`config.mk`:
```
export PLATFORM = asap7
export DESIGN_NAME = adc_sample_averager
export DESIGN_NICKNAME = d
export VERILOG_FILES = /design/src/rtl/adc_sample_averager.sv
export SDC_FILE = /design/constraint.sdc
export NUM_CORES = 1
export LEC_CHECK = 0
export BUFFER_PORTS_ARGS = -buffer_cell BUFx4_ASAP7_75t_R
export CAP_MARGIN = 20
export CELL_PAD_IN_SITES_DETAIL_PLACEMENT = 1
export CELL_PAD_IN_SITES_GLOBAL_PLACEMENT = 2
export CORE_ASPECT_RATIO = 0.9
export CORE_MARGIN = 1
export CORE_UTILIZATION = 44
export CORNER = BC
export CTS_CLUSTER_SIZE = 40
export DETAILED_ROUTE_END_ITERATION = 12
export GPL_TIMING_DRIVEN = 0
export PLACE_DENSITY = 0.91
export SKIP_LAST_GASP = 1
export SYNTH_ARGS = -nofsm -noshare
export SYNTH_HDL_FRONTEND = slang
export SYNTH_SLANG_ARGS = --single-unit
```
`constraint.sdc`:
```
# times in ps, capacitances in fF
create_clock -name clk -period 510 [get_ports clk]
set_input_delay 102 -clock clk [delete_from_list [all_inputs] [get_ports clk]]
set_output_delay 102 -clock clk [all_outputs]
set_load 0.5 [all_outputs]
```
`src/rtl/adc_sample_averager.sv`:
```
// Block averager for the two ADC channels: accumulates 2^LOG2_AVG frames per window
// and presents the averages plus per-window min/max on a valid/ready output register.
module adc_sample_averager #(
  parameter int DW       = 14,
  parameter int LOG2_AVG = 4
) (
  input  logic                clk,
  input  logic                rst_n,
  input  logic                run,
  input  logic                smp_strobe,
  input  logic [DW-1:0]       smp_ch1,
  input  logic [DW-1:0]       smp_ch2,
  input  logic                out_ready,
  input  logic                clr_ovf,
  output logic                out_valid,
  output logic [DW-1:0]       avg_ch1,
  output logic [DW-1:0]       avg_ch2,
  output logic [DW-1:0]       min_ch1,
  output logic [DW-1:0]       max_ch1,
  output logic [DW-1:0]       min_ch2,
  output logic [DW-1:0]       max_ch2,
  output logic [LOG2_AVG-1:0] win_cnt,
  output logic                overrun
);

  localparam int AW = DW + LOG2_AVG;
  localparam logic [LOG2_AVG-1:0] LAST_FRAME = '1;
  localparam logic [LOG2_AVG-1:0] CNT_ONE    = LOG2_AVG'(1);

  typedef enum logic [1:0] {
    S_IDLE,
    S_ACCUM,
    S_LOAD
  } state_t;

  state_t r_state;

  logic r_sync1, r_sync2, r_sync3;
  logic w_edge;

  logic signed [AW-1:0] r_accCh1, r_accCh2;
  logic signed [AW-1:0] w_extCh1, w_extCh2;
  logic signed [DW-1:0] w_smpCh1, w_smpCh2;
  logic signed [DW-1:0] r_minCh1, r_maxCh1, r_minCh2, r_maxCh2;
  logic [LOG2_AVG-1:0]  r_winCnt;

  logic                 r_outValid;
  logic                 r_overrun;
  logic [DW-1:0]        r_avgCh1, r_avgCh2;
  logic [DW-1:0]        r_outMin1, r_outMax1, r_outMin2, r_outMax2;
  logic                 w_inLoad;
  logic                 w_loadOk;

  // Only the strobe is synchronised; the data words are stable while it is high.
  always_ff @(posedge clk or negedge rst_n) begin
    if (!rst_n) begin
      r_sync1 <= 1'b0;
      r_sync2 <= 1'b0;
      r_sync3 <= 1'b0;
    end else begin
      r_sync1 <= smp_strobe;
      r_sync2 <= r_sync1;
      r_sync3 <= r_sync2;
    end
  end

  assign w_edge   = r_sync2 & ~r_sync3;
  assign w_smpCh1 = signed'(smp_ch1);
  assign w_smpCh2 = signed'(smp_ch2);
  assign w_extCh1 = {{LOG2_AVG{smp_ch1[DW-1]}}, smp_ch1};
  assign w_extCh2 = {{LOG2_AVG{smp_ch2[DW-1]}}, smp_ch2};

  // Window state machine and accumulation datapath; run=0 discards any partial window.
  always_ff @(posedge clk or negedge rst_n) begin
    if (!rst_n) begin
      r_state  <= S_IDLE;
      r_accCh1 <= '0;
      r_accCh2 <= '0;
      r_minCh1 <= '0;
      r_maxCh1 <= '0;
      r_minCh2 <= '0;
      r_maxCh2 <= '0;
      r_winCnt <= '0;
    end else if (!run) begin
      r_state  <= S_IDLE;
      r_accCh1 <= '0;
      r_accCh2 <= '0;
      r_minCh1 <= '0;
      r_maxCh1 <= '0;
      r_minCh2 <= '0;
      r_maxCh2 <= '0;
      r_winCnt <= '0;
    end else begin
      case (r_state)
        S_IDLE: begin
          r_accCh1 <= '0;
          r_accCh2 <= '0;
          r_minCh1 <= '0;
          r_maxCh1 <= '0;
          r_minCh2 <= '0;
          r_maxCh2 <= '0;
          r_winCnt <= '0;
          r_state  <= S_ACCUM;
        end
        S_ACCUM: begin
          if (w_edge) begin
            r_accCh1 <= r_accCh1 + w_extCh1;
            r_accCh2 <= r_accCh2 + w_extCh2;
            if (r_winCnt == '0) begin
              r_minCh1 <= w_smpCh1;
              r_maxCh1 <= w_smpCh1;
              r_minCh2 <= w_smpCh2;
              r_maxCh2 <= w_smpCh2;
            end else begin
              if (w_smpCh1 < r_minCh1) r_minCh1 <= w_smpCh1;
              if (w_smpCh1 > r_maxCh1) r_maxCh1 <= w_smpCh1;
              if (w_smpCh2 < r_minCh2) r_minCh2 <= w_smpCh2;
              if (w_smpCh2 > r_maxCh2) r_maxCh2 <= w_smpCh2;
            end
            r_winCnt <= r_winCnt + CNT_ONE;
            if (r_winCnt == LAST_FRAME) r_state <= S_LOAD;
          end
        end
        S_LOAD: begin
          r_accCh1 <= '0;
          r_accCh2 <= '0;
          r_minCh1 <= '0;
          r_maxCh1 <= '0;
          r_minCh2 <= '0;
          r_maxCh2 <= '0;
          r_winCnt <= '0;
          r_state  <= S_ACCUM;
        end
        default: begin
          r_state <= S_IDLE;
        end
      endcase
    end
  end

  assign w_inLoad = (r_state == S_LOAD);
  assign w_loadOk = ~r_outValid | out_ready;

  // Result register: the upper accumulator bits are the arithmetic shift by LOG2_AVG,
  // which floors toward negative infinity. A window finishing under backpressure is dropped.
  always_ff @(posedge clk or negedge rst_n) begin
    if (!rst_n) begin
      r_outValid <= 1'b0;
      r_overrun  <= 1'b0;
      r_avgCh1   <= '0;
      r_avgCh2   <= '0;
      r_outMin1  <= '0;
      r_outMax1  <= '0;
      r_outMin2  <= '0;
      r_outMax2  <= '0;
    end else begin
      if (w_inLoad && w_loadOk) begin
        r_outValid <= 1'b1;
        r_avgCh1   <= r_accCh1[AW-1:LOG2_AVG];
        r_avgCh2   <= r_accCh2[AW-1:LOG2_AVG];
        r_outMin1  <= r_minCh1;
        r_outMax1  <= r_maxCh1;
        r_outMin2  <= r_minCh2;
        r_outMax2  <= r_maxCh2;
      end else if (r_outValid && out_ready) begin
        r_outValid <= 1'b0;
      end

      if (w_inLoad && !w_loadOk) begin
        r_overrun <= 1'b1;
      end else if (clr_ovf) begin
        r_overrun <= 1'b0;
      end
    end
  end

  assign out_valid = r_outValid;
  assign overrun   = r_overrun;
  assign avg_ch1   = r_avgCh1;
  assign avg_ch2   = r_avgCh2;
  assign min_ch1   = r_outMin1;
  assign max_ch1   = r_outMax1;
  assign min_ch2   = r_outMin2;
  assign max_ch2   = r_outMax2;
  assign win_cnt   = r_winCnt;

endmodule

```
== Word level (Yosys, flattened, before mapping) ==
Cells that the tools add are included.

* Flip-flop bits (word level): 187
* Input bits: 34
* Output and inout bits: 90
* Logic and storage cells: 92

* Add/sub/neg operators: 3
* Order comparisons: 4
* Equal/unequal tests: 10
* Mux-type cells: 37
* Bitwise gates (word level): 4
* Reduce and logical (&&, ||, !) cells: 15

{| class="wikitable"
|+ Operators by type and width
! kind !! number
|-
| 14-bit two-way mux || 16
|-
| 14-bit one-hot mux with 2 select lines || 4
|-
| 18-bit two-way mux || 4
|-
| 18-bit one-hot mux with 2 select lines || 2
|-
| 18-bit by 14-bit adder with 18-bit output || 2
|-
| 14-bit greater-than comparator || 2
|-
| 14-bit < comparator || 2
|-
| 4-bit inequality test, second input constant || 4
|-
| 3-bit AND reduction || 4
|-
| 4-bit two-way mux || 2
|-
| 4-bit one-hot mux with 2 select lines || 1
|-
| 2-bit two-way mux || 3
|-
| 3-bit inequality test, second input constant || 2
|-
| 4-bit by 1-bit adder with 4-bit output, second input constant || 1
|-
| 4-bit equality test, second input constant || 1
|-
| 4-bit zero test || 1
|-
| 1-bit two-way mux || 4
|-
| 2-bit one-hot mux with 2 select lines || 1
|-
| 2-bit AND reduction || 2
|-
| 2-bit nonzero test || 2
|-
| 1-bit logical AND || 3
|-
| 3-bit by 2-bit inequality test with 1-bit output, second input constant || 1
|-
| 2-bit by 1-bit equality test with 1-bit output, second input constant || 1
|-
| 2-bit equality test, second input constant || 1
|-
| 6 further kinds || 7
|}

== Depth between registers and ports, before layout ==
Gate-level depths: netlist of run 1.

* Word-level depth: 6
* Gate-level depth with buffers: 11
* Depth with buffers taken out: 8

== Worst setup path after synthesis of run 1 ==
Ideal clock, no wire load.

* Path type: input port to flip-flop
* Start: input port smp_ch2[4]
* End: register r_accCh2[16]
* Setup time: 14.6 ps
* Data arrival time: 293.4 ps
* Required time: 495.4 ps
* Path slack: 202.0 ps
* Cell stages on the path: 9
* Path buffers: 1
* Path through: BUFx2 > XNOR2x2 > OA211x2 > AND2x2 > AO221x1 > AO221x1 > NAND3x1 > AND3x1 > OA22x2

* Longest elaborated chain between the ends: 4

{| class="wikitable"
|+ Ends and longest elaborated chain
! item !! line !! text
|-
| start, declared || 12 || <nowiki>input logic [DW-1:0] smp_ch2,</nowiki>
|-
| 18-bit by 14-bit adder with 18-bit output || 108 || <nowiki>r_accCh2 <= r_accCh2 + w_extCh2;</nowiki>
|-
| 18-bit two-way mux || 106 || <nowiki>if (w_edge) begin</nowiki>
|-
| 18-bit one-hot mux with 2 select lines || 94 || <nowiki>case (r_state)</nowiki>
|-
| 18-bit two-way mux || 84 || <nowiki>end else if (!run) begin</nowiki>
|-
| end signal, assigned || 108 ||
|-
| end, declared || 41 || <nowiki>logic signed [AW-1:0] r_accCh1, r_accCh2;</nowiki>
|}

Every way passes these cells. The select of a mux whose other input is x is not followed.
A chain may end at the register's enable or synchronous reset.

== Worst setup path in the final report of run 1 ==
* Start: register r_state[1]
* End: register r_minCh2[5]

* Longest elaborated chain between the ends: 4
* Elaborated cells between the ends (all ways): 10
* Those cells by class: 5 x eq/ne; 2 x mux; 3 x reduce/logical

{| class="wikitable"
|+ Ends and longest elaborated chain
! item !! line !! text
|-
| start, declared || 36 || <nowiki>state_t r_state;</nowiki>
|-
| start signal, assigned || 76 || <nowiki>r_state <= S_IDLE;</nowiki>
|-
| start signal, assigned || 85 || <nowiki>r_state <= S_IDLE;</nowiki>
|-
| start signal, assigned || 103 || <nowiki>r_state <= S_ACCUM;</nowiki>
|-
| 2-bit equality test / 2-bit zero test (equally long branches) || 94 ||
|-
| 2-bit OR reduction (no source line) || n/a ||
|-
| 3-bit by 2-bit inequality test with 1-bit output (no source line) / 14-bit one-hot mux with 2 select lines (equally long branches) || n/a ||
|-
| 3-bit AND reduction (no source line) / 14-bit two-way mux (equally long branches) || n/a ||
|-
| end signal, assigned || 112 || <nowiki>r_minCh2 <= w_smpCh2;</nowiki>
|-
| end signal, assigned || 117 || <nowiki>if (w_smpCh2 < r_minCh2) r_minCh2 <= w_smpCh2;</nowiki>
|-
| end, declared || 44 || <nowiki>logic signed [DW-1:0] r_minCh1, r_maxCh1, r_minCh2, r_maxCh2;</nowiki>
|}

Parallel ways exist; a longest one is shown, timed or not.

==> impl_metrics.env, run 1 <==
export IMPL_drc=0
export IMPL_viasPerCell=7.43
export IMPL_cts_setup_buffers=0
export IMPL_ant_nets=0
export IMPL_drive_gt1_share_pct=37.3
export IMPL_yosys_most_used_dff="DFFASRHQNx1"
export IMPL_vias=12800
export IMPL_htree_levels=4
export IMPL_synth_commonest_cells="DFFASRHQNx1, INVx1, OA21x2, NAND2x1, AO21x1"
export IMPL_postSynthCellCount=1253
export IMPL_max_cap_violations=0
export IMPL_cts_buffers=17
export IMPL_ios=124
export IMPL_power_total_mw=1.21
export IMPL_drtIter0Drc=274
export IMPL_synth_avg_cell_area_um2=0.137
export IMPL_slew_headroom_pct=45.8
export IMPL_firstDrtPassIters=4
export IMPL_fp_dieH_um=20.7
export IMPL_wl_um=4210
export IMPL_worstSetupStartpointType="register"
export IMPL_cts_path_max_buffers=2
export IMPL_synth_area_leader_cell="DFFASRHQNx1"
export IMPL_power_frac_clock_pct=38.4
export IMPL_pwr_share_seq_pct=36.1
export IMPL_synthMostInstantiatedCell="DFFASRHQNx1"
export IMPL_path_class="reg -> reg"
export IMPL_io_buffers=111
export IMPL_die_area_um2=473
export IMPL_fin_skew_ps=6.38
export IMPL_worst_ep_arrival_time_ps=334
export IMPL_grt_max_degree=74
export IMPL_final_cell_area_um2=201
export IMPL_internal_power_mw=0.808
export IMPL_p_leak_nw=112
export IMPL_ys_top_cells_by_area="DFFASRHQNx1, OA21x2, NAND2x1"
export IMPL_setup_viol=0
export IMPL_postPlaceCellArea_um2=196
export IMPL_async_flop_share_pct=100
export IMPL_rsz0062_at_grt="no"
export IMPL_hold_path_class="reg -> reg"
export IMPL_die_x_um=22.8
export IMPL_ys_warn_count=1
export IMPL_status="complete, no violations"
export IMPL_instances_no_fill=1721
export IMPL_synth_seq_cells=187
export IMPL_nNetsFinal=1605
export IMPL_worstMarginPinSlew_ps=174
export IMPL_powerDensity_nw_per_um2=6010
export IMPL_finalHoldViolCount=0
export IMPL_place_inst=1690
export IMPL_area_growth_pct=17.3
export IMPL_wl_m2_um=1720
export IMPL_place_gp_congestion=0.573
export IMPL_initial_core_util_pct=44.3
export IMPL_rows=69
export IMPL_synth_yosys_seq_area_share_pct=41.3
export IMPL_switching_power_mw=0.403
export IMPL_cts_tree="built"
export IMPL_power_frac_comb_pct=25.5
export IMPL_fin_crit_ps=283
export IMPL_wl_per_cell_um=2.45
export IMPL_timing_fmax_ghz=3.54
export IMPL_grt_pass1_vias=12000
export IMPL_fin_setup_tns_ps=0
export IMPL_synth_top_area_share_pct=41.3
export IMPL_synth_cell_types=44
export IMPL_fill_cells=2713
export IMPL_hold_ws_ps=30.5
export IMPL_antenna_cells=0
export IMPL_post_cts_resized=0
export IMPL_cts_num_sinks=187
export IMPL_ir_drop_mv=2.27
export IMPL_grt_pass1_wl_um=6480
export IMPL_post_cts_hold_buffer_count=0
export IMPL_root_buffer="BUFx4"
export IMPL_grt_use_total_pct=10.8
export IMPL_clkTransAtPathRegs_ps=16
export IMPL_worst_setup_path_end_kind="register"
export IMPL_grt_overflow=0
export IMPL_slew_viol_final=0
export IMPL_wl_m3_um=2050
export IMPL_wl_m4_um=334
export IMPL_worst_ep_required_time_ps=562
export IMPL_clk_latency_ps=68
export IMPL_dpl_hpwl_um=3150
export IMPL_core_area_um2=387
export IMPL_syn_area_um2=172
export IMPL_fin_crit_sh_pct=55.5
export IMPL_critPathMaxFanout=10
export IMPL_swShare_pct=33.3
## logic make-up after synthesis
kind of cell	Yosys count	synth area share, %
compound gates	364	23.4
buf+inv	262	8.50
other cells	1	0.0255
fa+ha+maj	22	1.68
flops	187	41.3
simple gates	342	18.1
xor+xnor	75	7.01
## power by group through the flow
stage                     clock, mW  combinational [mW]  sequential (mW)
after CTS                     0.471               0.308            0.438
after floorplan                   0               0.230            0.441
after global placement            0               0.302            0.447
final                         0.465               0.308            0.437
after detailed placement          0               0.307            0.446
after global routing          0.488               0.322            0.439
## path summary, 6_finish.rpt
| check | from | to | slack, ps | cells past startpoint |
|---|---|---|---|---|
| worst min-delay path | r_sync1$_DFF_PN0_ | r_sync2$_DFF_PN0_ | 31 | 1 |
| max in group asynchronous | rst_n | r_minCh1[3]$_DFFE_PN0P_ | 346 | 2 |
| min in group asynchronous | rst_n | avg_ch2[8]$_DFFE_PN0P_ | 41 | 1 |
| worst max register to register | r_state[1]$_DFFE_PN0P_ | r_minCh2[5]$_DFFE_PN0P_ | 227 | 10 |
| worst min register to register | r_sync1$_DFF_PN0_ | r_sync2$_DFF_PN0_ | 31 | 1 |
| worst max-delay path | r_state[1]$_DFFE_PN0P_ | r_minCh2[5]$_DFFE_PN0P_ | 227 | 10 |
## worst max-delay path, cell delays in order, from the launching register on
cell	delay, ps
DFFASRHQNx1	52
INVx2	15
OR3x1	23
BUFx3	19
AND2x2	19
BUFx3	23
OR4x1	29
OAI21x1	21
BUFx2	29
AND3x1	21
AO21x1	12
## per-layer routing
metal,part of all wire [%],vias up,GRT usage (%)
M1,-,4627,-
M2,41,7369,26.1
M3,49,679,21.6
M4,7.9,113,2.70
M5,2.6,0,2.37
M6,0,0,0
M7,0,-,0
## sequential cells by signal, indices dropped and copies added, names as in the netlist
signal	flops
avg_ch1	14
max_ch1	14
r_sync1	1
avg_ch2	14
r_maxCh2	14
r_accCh2	18
r_state	2
max_ch2	14
win_cnt	4
overrun	1
r_sync2	1
r_sync3	1
r_accCh1	18
r_maxCh1	14
r_minCh1	14
out_valid	1
min_ch2	14
min_ch1	14
r_minCh2	14
## cell usage in the layout, fill, tap and decap left out, types with 54 or more instances in the layout
cell type | Yosys | routed
DFFASRHQNx1 | 187 | 187
TIEHIx1 | 1 | 187
INVx1 | 177 | 177
OA21x2 | 130 | 130
BUFx4 | 0 | 112
NAND2x1 | 102 | 102
AO21x1 | 101 | 101
BUFx2 | 66 | 68
AND2x2 | 67 | 67
AND3x1 | 54 | 54
## metrics by stage
step | util, % | setup WS [ps]
6_report | 52.0 | 227
5_1_grt | 52.0 | 219
4_1_cts | 52.0 | 229
3_5_place_dp | 50.5 | 174
3_3_place_gp | 50.4 | 175
2_1_floorplan | - | 202
## final cells by class
cell class	instances	area [um2]	area share, %
inverters	179	7.86	3.91
well taps	138	4.02	2.00
repair buffers	113	12.0	5.95
clock inverters	9	1.33	0.659
clock buffers	22	4.16	2.07
multi-input cells	803	86.1	42.8
flip-flops and latches	187	70.9	35.2
tie cells	187	8.18	4.06
plain buffers	83	6.74	3.35
Note: power is estimated with default switching activity, not from simulation.
==> inputs of run 2 (changes only) <==
- CORE_UTILIZATION: 44 -> 37
- PLACE_DENSITY: 0.91 -> 0.82
- clock period: 510 -> 240 ps (I/O delays scaled with it)
==> run 2 against run 1 <==
The flow now finishes with violations (negative setup slack). Via count rose by 1.4%. Clock skew rose by 4.3 ps. Worst hold slack got worse by 29 ps. Non-clock buffer count rose by 76. Worst setup slack got worse by 240 ps. Sequential share of layout area fell by 1.8 points.
==> impl_metrics.env, run 2 (synthesis gave the netlist of run 1 again) <==
export IMPL_critPathLaunch="r_maxCh1[9]$_DFFE_PN0P_"
export IMPL_grt_max_degree=57
export IMPL_die_area_um2=554
export IMPL_timing_fmax_ghz=4.02
export IMPL_io_buffers=111
export IMPL_dpl_hpwl_um=3260
export IMPL_antenna_cells=0
export IMPL_max_cap_violations=0
export IMPL_grt_pass1_wl_um=6770
export IMPL_nNetsFinal=1681
export IMPL_drive_gt1_share_pct=40.7
export IMPL_grt_pass1_vias=12200
export IMPL_htree_levels=4
export IMPL_wl_m4_um=339
export IMPL_grt_overflow=0
export IMPL_p_leak_nw=126
export IMPL_root_buffer="BUFx8"
export IMPL_violations="negative setup slack"
export IMPL_ir_drop_mv=6.41
export IMPL_worst_ep_arrival_time_ps=292
export IMPL_postPlaceCellArea_um2=198
export IMPL_slowest_stage="DFFASRHQNx1"
export IMPL_worst_setup_path_end_kind="register"
export IMPL_final_cell_area_um2=212
export IMPL_place_ws_ps=-39.3
export IMPL_slew_headroom_pct=56.5
export IMPL_mostFrequentLayoutCells="DFFASRHQNx1, TIEHIx1, INVx1, OA21x2, BUFx4"
export IMPL_ios=124
export IMPL_worst_ep_required_time_ps=283
export IMPL_finalHoldViolCount=0
export IMPL_crit_chain="XOR2x2 > AND5x1 > AND4x1 > AO32x1 > AOI221x1 > BUFx6f > BUFx12f > OAI21x1 > OA21x2"
export IMPL_vias=13000
export IMPL_wl_m2_um=1860
export IMPL_grt_use_total_pct=9.86
export IMPL_setup_viol=24
export IMPL_clkTransAtPathRegs_ps=11
export IMPL_crit_path_max_incr_delay_ps=46
export IMPL_cts_tree="built"
export IMPL_hold_path_class="in -> async"
export IMPL_critPathMaxFanout=7
export IMPL_reg_top3="r_accCh1 (18), r_accCh2 (18)"
export IMPL_clk_latency_ps=66
export IMPL_path_class="reg -> reg"
export IMPL_firstDrtPassIters=4
export IMPL_fin_crit_ps=249
export IMPL_initial_core_util_pct=37.5
export IMPL_cts_path_max_buffers=2
export IMPL_viasPerCell=7.17
export IMPL_powerDensity_nw_per_um2=13900
export IMPL_cts_num_sinks=187
export IMPL_wl_um=4450
export IMPL_fin_skew_ps=10.7
export IMPL_fin_crit_sh_pct=104
export IMPL_drtIter0Drc=291
export IMPL_worstReg2RegStart="r_maxCh1[9]$_DFFE_PN0P_"
export IMPL_worstMarginPinSlew_ps=139
export IMPL_ant_nets=0
export IMPL_core_area_um2=458
export IMPL_place_gp_congestion=0.568
export IMPL_wl_m3_um=2130
export IMPL_status="finished with violations"
export IMPL_fp_dieH_um=22.4
export IMPL_area_growth_pct=23.6
export IMPL_die_x_um=24.7
export IMPL_drc=0
export IMPL_worstSetupStartpointType="register"
export IMPL_setup_slack_ps=-8.68
export IMPL_wl_per_cell_um=2.46
export IMPL_rows=75
export IMPL_rsz0062_at_grt="yes"
export IMPL_cts_buffers=17
export IMPL_slew_viol_final=0
[run 2: power by group]
group,internal (mW),leakage (nW),switching (mW)
clock network,0.784,6.91,0.511
registers,0.868,20.0,0.0551
logic,0.392,98.7,0.334
[run 2: timing repair]
action | CTS | global route
pin swaps | 14 | 28
cloned | 1 | 0
endpoints found under the hold margin | 7 | 0
setup endpoints to repair | 71 | 99
hold buffers | 3 | 0
gates resized for setup | 11 | 16
setup buffers | 51 | 21
[run 2: worst max-delay path, delay by kind of cell (launching register included)]
family	cells	cell delay [ps]
simple gates	2	54
compound gates	4	61
buf+inv	2	35
xor+xnor	1	28
flops	1	46
[run 2: per-stage QoR]
| step | util [%] | hold slack, ps | power [mW] | TNS [ps] | std cells |
|---|---|---|---|---|---|
| after floorplan | - | 30.8 | 1.44 | -57.9 | 1439 |
| after global placement | 42.9 | 35.8 | 1.60 | -1933 | 1700 |
| after detailed placement | 43.1 | 35.8 | 1.61 | -1983 | 1703 |
| after CTS | 45.8 | 1.23 | 2.94 | -88.2 | 1789 |
| after global routing | 46.3 | 0.225 | 3.04 | -248 | 1809 |
| final | 46.3 | 1.11 | 2.94 | -84.7 | 1809 |
[run 2: path summary, 6_finish.rpt]
path,cells after the start,end,slack [ps]
setup / recovery,9,r_maxCh1[13]$_DFFE_PN0P_,-9
hold / removal,2,avg_ch1[3]$_DFFE_PN0P_,1
setup reg to reg,9,r_maxCh1[13]$_DFFE_PN0P_,-9
hold reg to reg,1,r_sync2$_DFF_PN0_,32
max in group asynchronous,3,r_minCh2[0]$_DFFE_PN0P_,140
min in group clk,3,overrun$_DFFE_PN0P_,2
[run 2: metal layers]
layer	GRT usage [%]	part of all wire, %	vias up
M1	-	-	4779
M2	23.4	42	7507
M3	19.4	48	576
M4	3.08	7.6	99
M5	2.54	2.6	2
M6	0	0	0
M7	0	0	-
[run 2: area by class of cell]
class                      instances  area [um2]
buffer                            82        8.12
inverter                         179        7.96
timing repair buffer             190        19.1
multi-input combinational        803        86.3
clock buffer                      23        6.43
clock inverter                     8       0.685
sequential                       187        70.9
tie                              187        8.18
fill                            3050         246
tap                              150        4.37
==> inputs of run 3 (changes only) <==
==> constraint.sdc (replaced) <==
# times in ps, capacitances in fF
create_clock -name clk -period 240 [get_ports clk]
set_input_delay 12 -clock clk [delete_from_list [all_inputs] [get_ports clk]]
set_output_delay 12 -clock clk [all_outputs]
set_load 0.5 [all_outputs]
==> run 3 against run 2 <==
The flow still finishes with violations (negative setup slack). Worst hold slack improved by 4.3 ps. Design area rose by 1.8%. Sequential share of layout area fell by 0.60 points. Clock power about the same. Sequential power about the same. Maximum frequency up 0.45%. Clock skew down 4.2 ps. Critical endpoint is now r_maxCh1[4]$_DFFE_PN0P_. Largest cell class unchanged. Largest power group unchanged.
==> impl_metrics.env, run 3 (synthesis gave the netlist of run 1 again) <==
export IMPL_worstSetupStartpointType="register"
export IMPL_fin_crit_ps=248
export IMPL_viasPerCell=7.12
export IMPL_dpl_hpwl_um=3240
export IMPL_crit_path_max_incr_delay_ps=45
export IMPL_r2r_cells=10
export IMPL_slew_headroom_pct=45.9
export IMPL_fin_crit_sh_pct=103
export IMPL_hold_end="r_accCh1[8]$_DFFE_PN0P_"
export IMPL_internal_power_mw=2.04
export IMPL_grt_max_degree=73
export IMPL_htree_levels=4
export IMPL_grt_use_total_pct=9.98
export IMPL_p_leak_nw=127
export IMPL_firstDrtPassIters=4
export IMPL_setup_viol=16
export IMPL_min_delay_path_depth=5
export IMPL_core_area_um2=458
export IMPL_initial_core_util_pct=37.5
export IMPL_cts_path_max_buffers=2
export IMPL_setup_slack_ps=-7.56
export IMPL_finalHoldViolCount=0
export IMPL_crit_chain="XNOR2x2 > AOI21x1 > AND5x1 > AND4x1 > AO32x1 > AOI221x1 > BUFx6f > BUFx12f > NOR2x2 > AO21x1"
export IMPL_slew_viol_final=0
export IMPL_fill_cells=3018
export IMPL_grt_pass1_wl_um=6870
export IMPL_slowest_stage="DFFASRHQNx1"
export IMPL_io_buffers=111
export IMPL_place_ws_ps=-26.7
export IMPL_timing_fmax_ghz=4.04
export IMPL_fin_skew_ps=6.49
export IMPL_power_frac_comb_pct=25.0
export IMPL_reg2reg_slack_ps=-8
export IMPL_max_cap_violations=0
export IMPL_place_gp_congestion=0.564
export IMPL_cts_tree="built"
export IMPL_hold_path_class="in -> reg"
export IMPL_status="finished with violations"
export IMPL_ir_drop_mv=6.31
export IMPL_antenna_cells=0
export IMPL_ant_nets=0
export IMPL_worst_ep_required_time_ps=286
export IMPL_crit_buf_inv=2
export IMPL_worstMarginPinSlew_ps=173
export IMPL_rows=75
export IMPL_root_buffer="BUFx8"
export IMPL_rsz0062_at_grt="yes"
export IMPL_path_class="reg -> reg"
export IMPL_grt_overflow=0
export IMPL_clkTransAtPathRegs_ps=11
export IMPL_vias=13300
export IMPL_wl_per_cell_um=2.44
export IMPL_critPathMaxFanout=8
export IMPL_worstReg2RegStart="r_maxCh1[13]$_DFFE_PN0P_"
export IMPL_power_frac_clock_pct=44.0
export IMPL_worst_ep_arrival_time_ps=293
export IMPL_powerDensity_nw_per_um2=13800
export IMPL_drtIter0Drc=297
export IMPL_nNetsFinal=1734
export IMPL_multi_input_area_um2=86.9
export IMPL_mostFrequentLayoutCells="DFFASRHQNx1, TIEHIx1, INVx1, OA21x2, BUFx4"
export IMPL_cts_num_sinks=187
export IMPL_ios=124
export IMPL_violations="negative setup slack"
export IMPL_drc=0
export IMPL_die_x_um=24.7
export IMPL_fin_setup_tns_ps=-80.2
export IMPL_fp_dieH_um=22.4
export IMPL_switching_power_mw=0.934
export IMPL_crit_family="simple AND/OR/NAND/NOR gates"
export IMPL_worst_setup_path_end_kind="register"
export IMPL_reg_top3="r_accCh1 (18), r_accCh2 (18)"
export IMPL_die_area_um2=554
export IMPL_min_delay_start="smp_ch1[8]"
export IMPL_cts_buffers=17
export IMPL_grt_pass1_vias=12500
export IMPL_r2r_end="r_maxCh1[4]$_DFFE_PN0P_"
export IMPL_drive_gt1_share_pct=43.0
export IMPL_clk_latency_ps=65
export IMPL_register_area_um2=70.9
export IMPL_area_growth_pct=25.8
export IMPL_pwr_share_seq_pct=31.0
export IMPL_wl_um=4540
export IMPL_swShare_pct=31.4
==> run 3: changes by cell type in the layout (fill, tap and decap cells not counted), moves of 2 or more <==
cell,change
BUFx12f,-4
BUFx2,+54
BUFx3,+3
BUFx4f,+2
CKINVDCx5p33,+2
NOR2x1,-7
NOR2x2,+7
==> run 3: layer usage <==
layer  vias up  part of all wire (%)  global-route usage (%)  wire length [um]
M1        4886                     -                       -                 -
M2        7623                    42                    23.7              1900
M3         631                    49                    20.1              2210
M4         116                   7.6                    2.94               343
M5           2                   2.1                    2.14                96
M6           0                     0                       0                 0
M7           -                     0                       0                 0
==> run 3: area by class of cell <==
cell class / instances / area share [%]
plain buffers: 82 / 3.36
well taps: 150 / 2.03
repair buffers: 243 / 10.6
multi-input cells: 803 / 40.2
clock buffers: 22 / 2.90
tie cells: 187 / 3.79
clock inverters: 10 / 0.621
flip-flops and latches: 187 / 32.8
inverters: 179 / 3.68
==> run 3: metrics by stage <==
step / hold slack (ps) / instances / instance area (um2) / util, % / power [mW]
after CTS: 0.307 / 1833 / 213 / 46.4 / 2.97
after detailed placement: 18.8 / 1702 / 196 / 42.8 / 1.60
after global placement: 18.8 / 1700 / 196 / 42.7 / 1.60
after floorplan: -4.90 / 1439 / 180 / - / 1.43
final: 5.43 / 1863 / 216 / 47.1 / 2.98
after global routing: 1.46 / 1863 / 216 / 47.1 / 3.07
==> run 3: worst min-delay path, stage by stage <==
cell and delay, ps:
BUFx2 10, BUFx3 18, XNOR2x2 20, OR3x1 12, OAI21x1 5
==> run 3: power by group through the flow <==
stage          Sequential, mW  Combinational [mW]  Clock (mW)
6_report                0.923               0.745        1.31
3_3_place_gp            0.950               0.646           0
3_5_place_dp            0.949               0.655           0
2_1_floorplan           0.938               0.491           0
4_1_cts                 0.924               0.717        1.33
5_1_grt                 0.926               0.778        1.36
==> run 3: how the worst max path moves through the flow <==
| stage | slack [ps] | to | startpoint | cells after the start |
|---|---|---|---|---|
| finish | -8 | r_maxCh1[4]$_DFFE_PN0P_ | r_maxCh1[13]$_DFFE_PN0P_ | 10 |
| detailed placement | -27 | r_minCh2[9]$_DFFE_PN0P_ | r_state[1]$_DFFE_PN0P_ | 10 |
| CTS | -7 | r_maxCh1[13]$_DFFE_PN0P_ | r_maxCh1[13]$_DFFE_PN0P_ | 10 |
| global route | -15 | r_maxCh1[5]$_DFFE_PN0P_ | r_maxCh1[13]$_DFFE_PN0P_ | 10 |
| floorplan | -8 | r_maxCh1[13]$_DFFE_PN0P_ | r_maxCh1[13]$_DFFE_PN0P_ | 10 |
| global placement | -25 | r_minCh2[3]$_DFFE_PN0P_ | r_state[1]$_DFFE_PN0P_ | 10 |
==> run 3: what timing repair did <==
| item | CTS | global route |
|---|---|---|
| endpoints found under the hold margin | 98 | 4 |
| cloned | 2 | 0 |
| setup endpoints to repair | 64 | 100 |
| gates resized for setup | 26 | 20 |
| setup buffers | 46 | 28 |
| hold buffers | 51 | 3 |
| pin swaps | 10 | 25 |
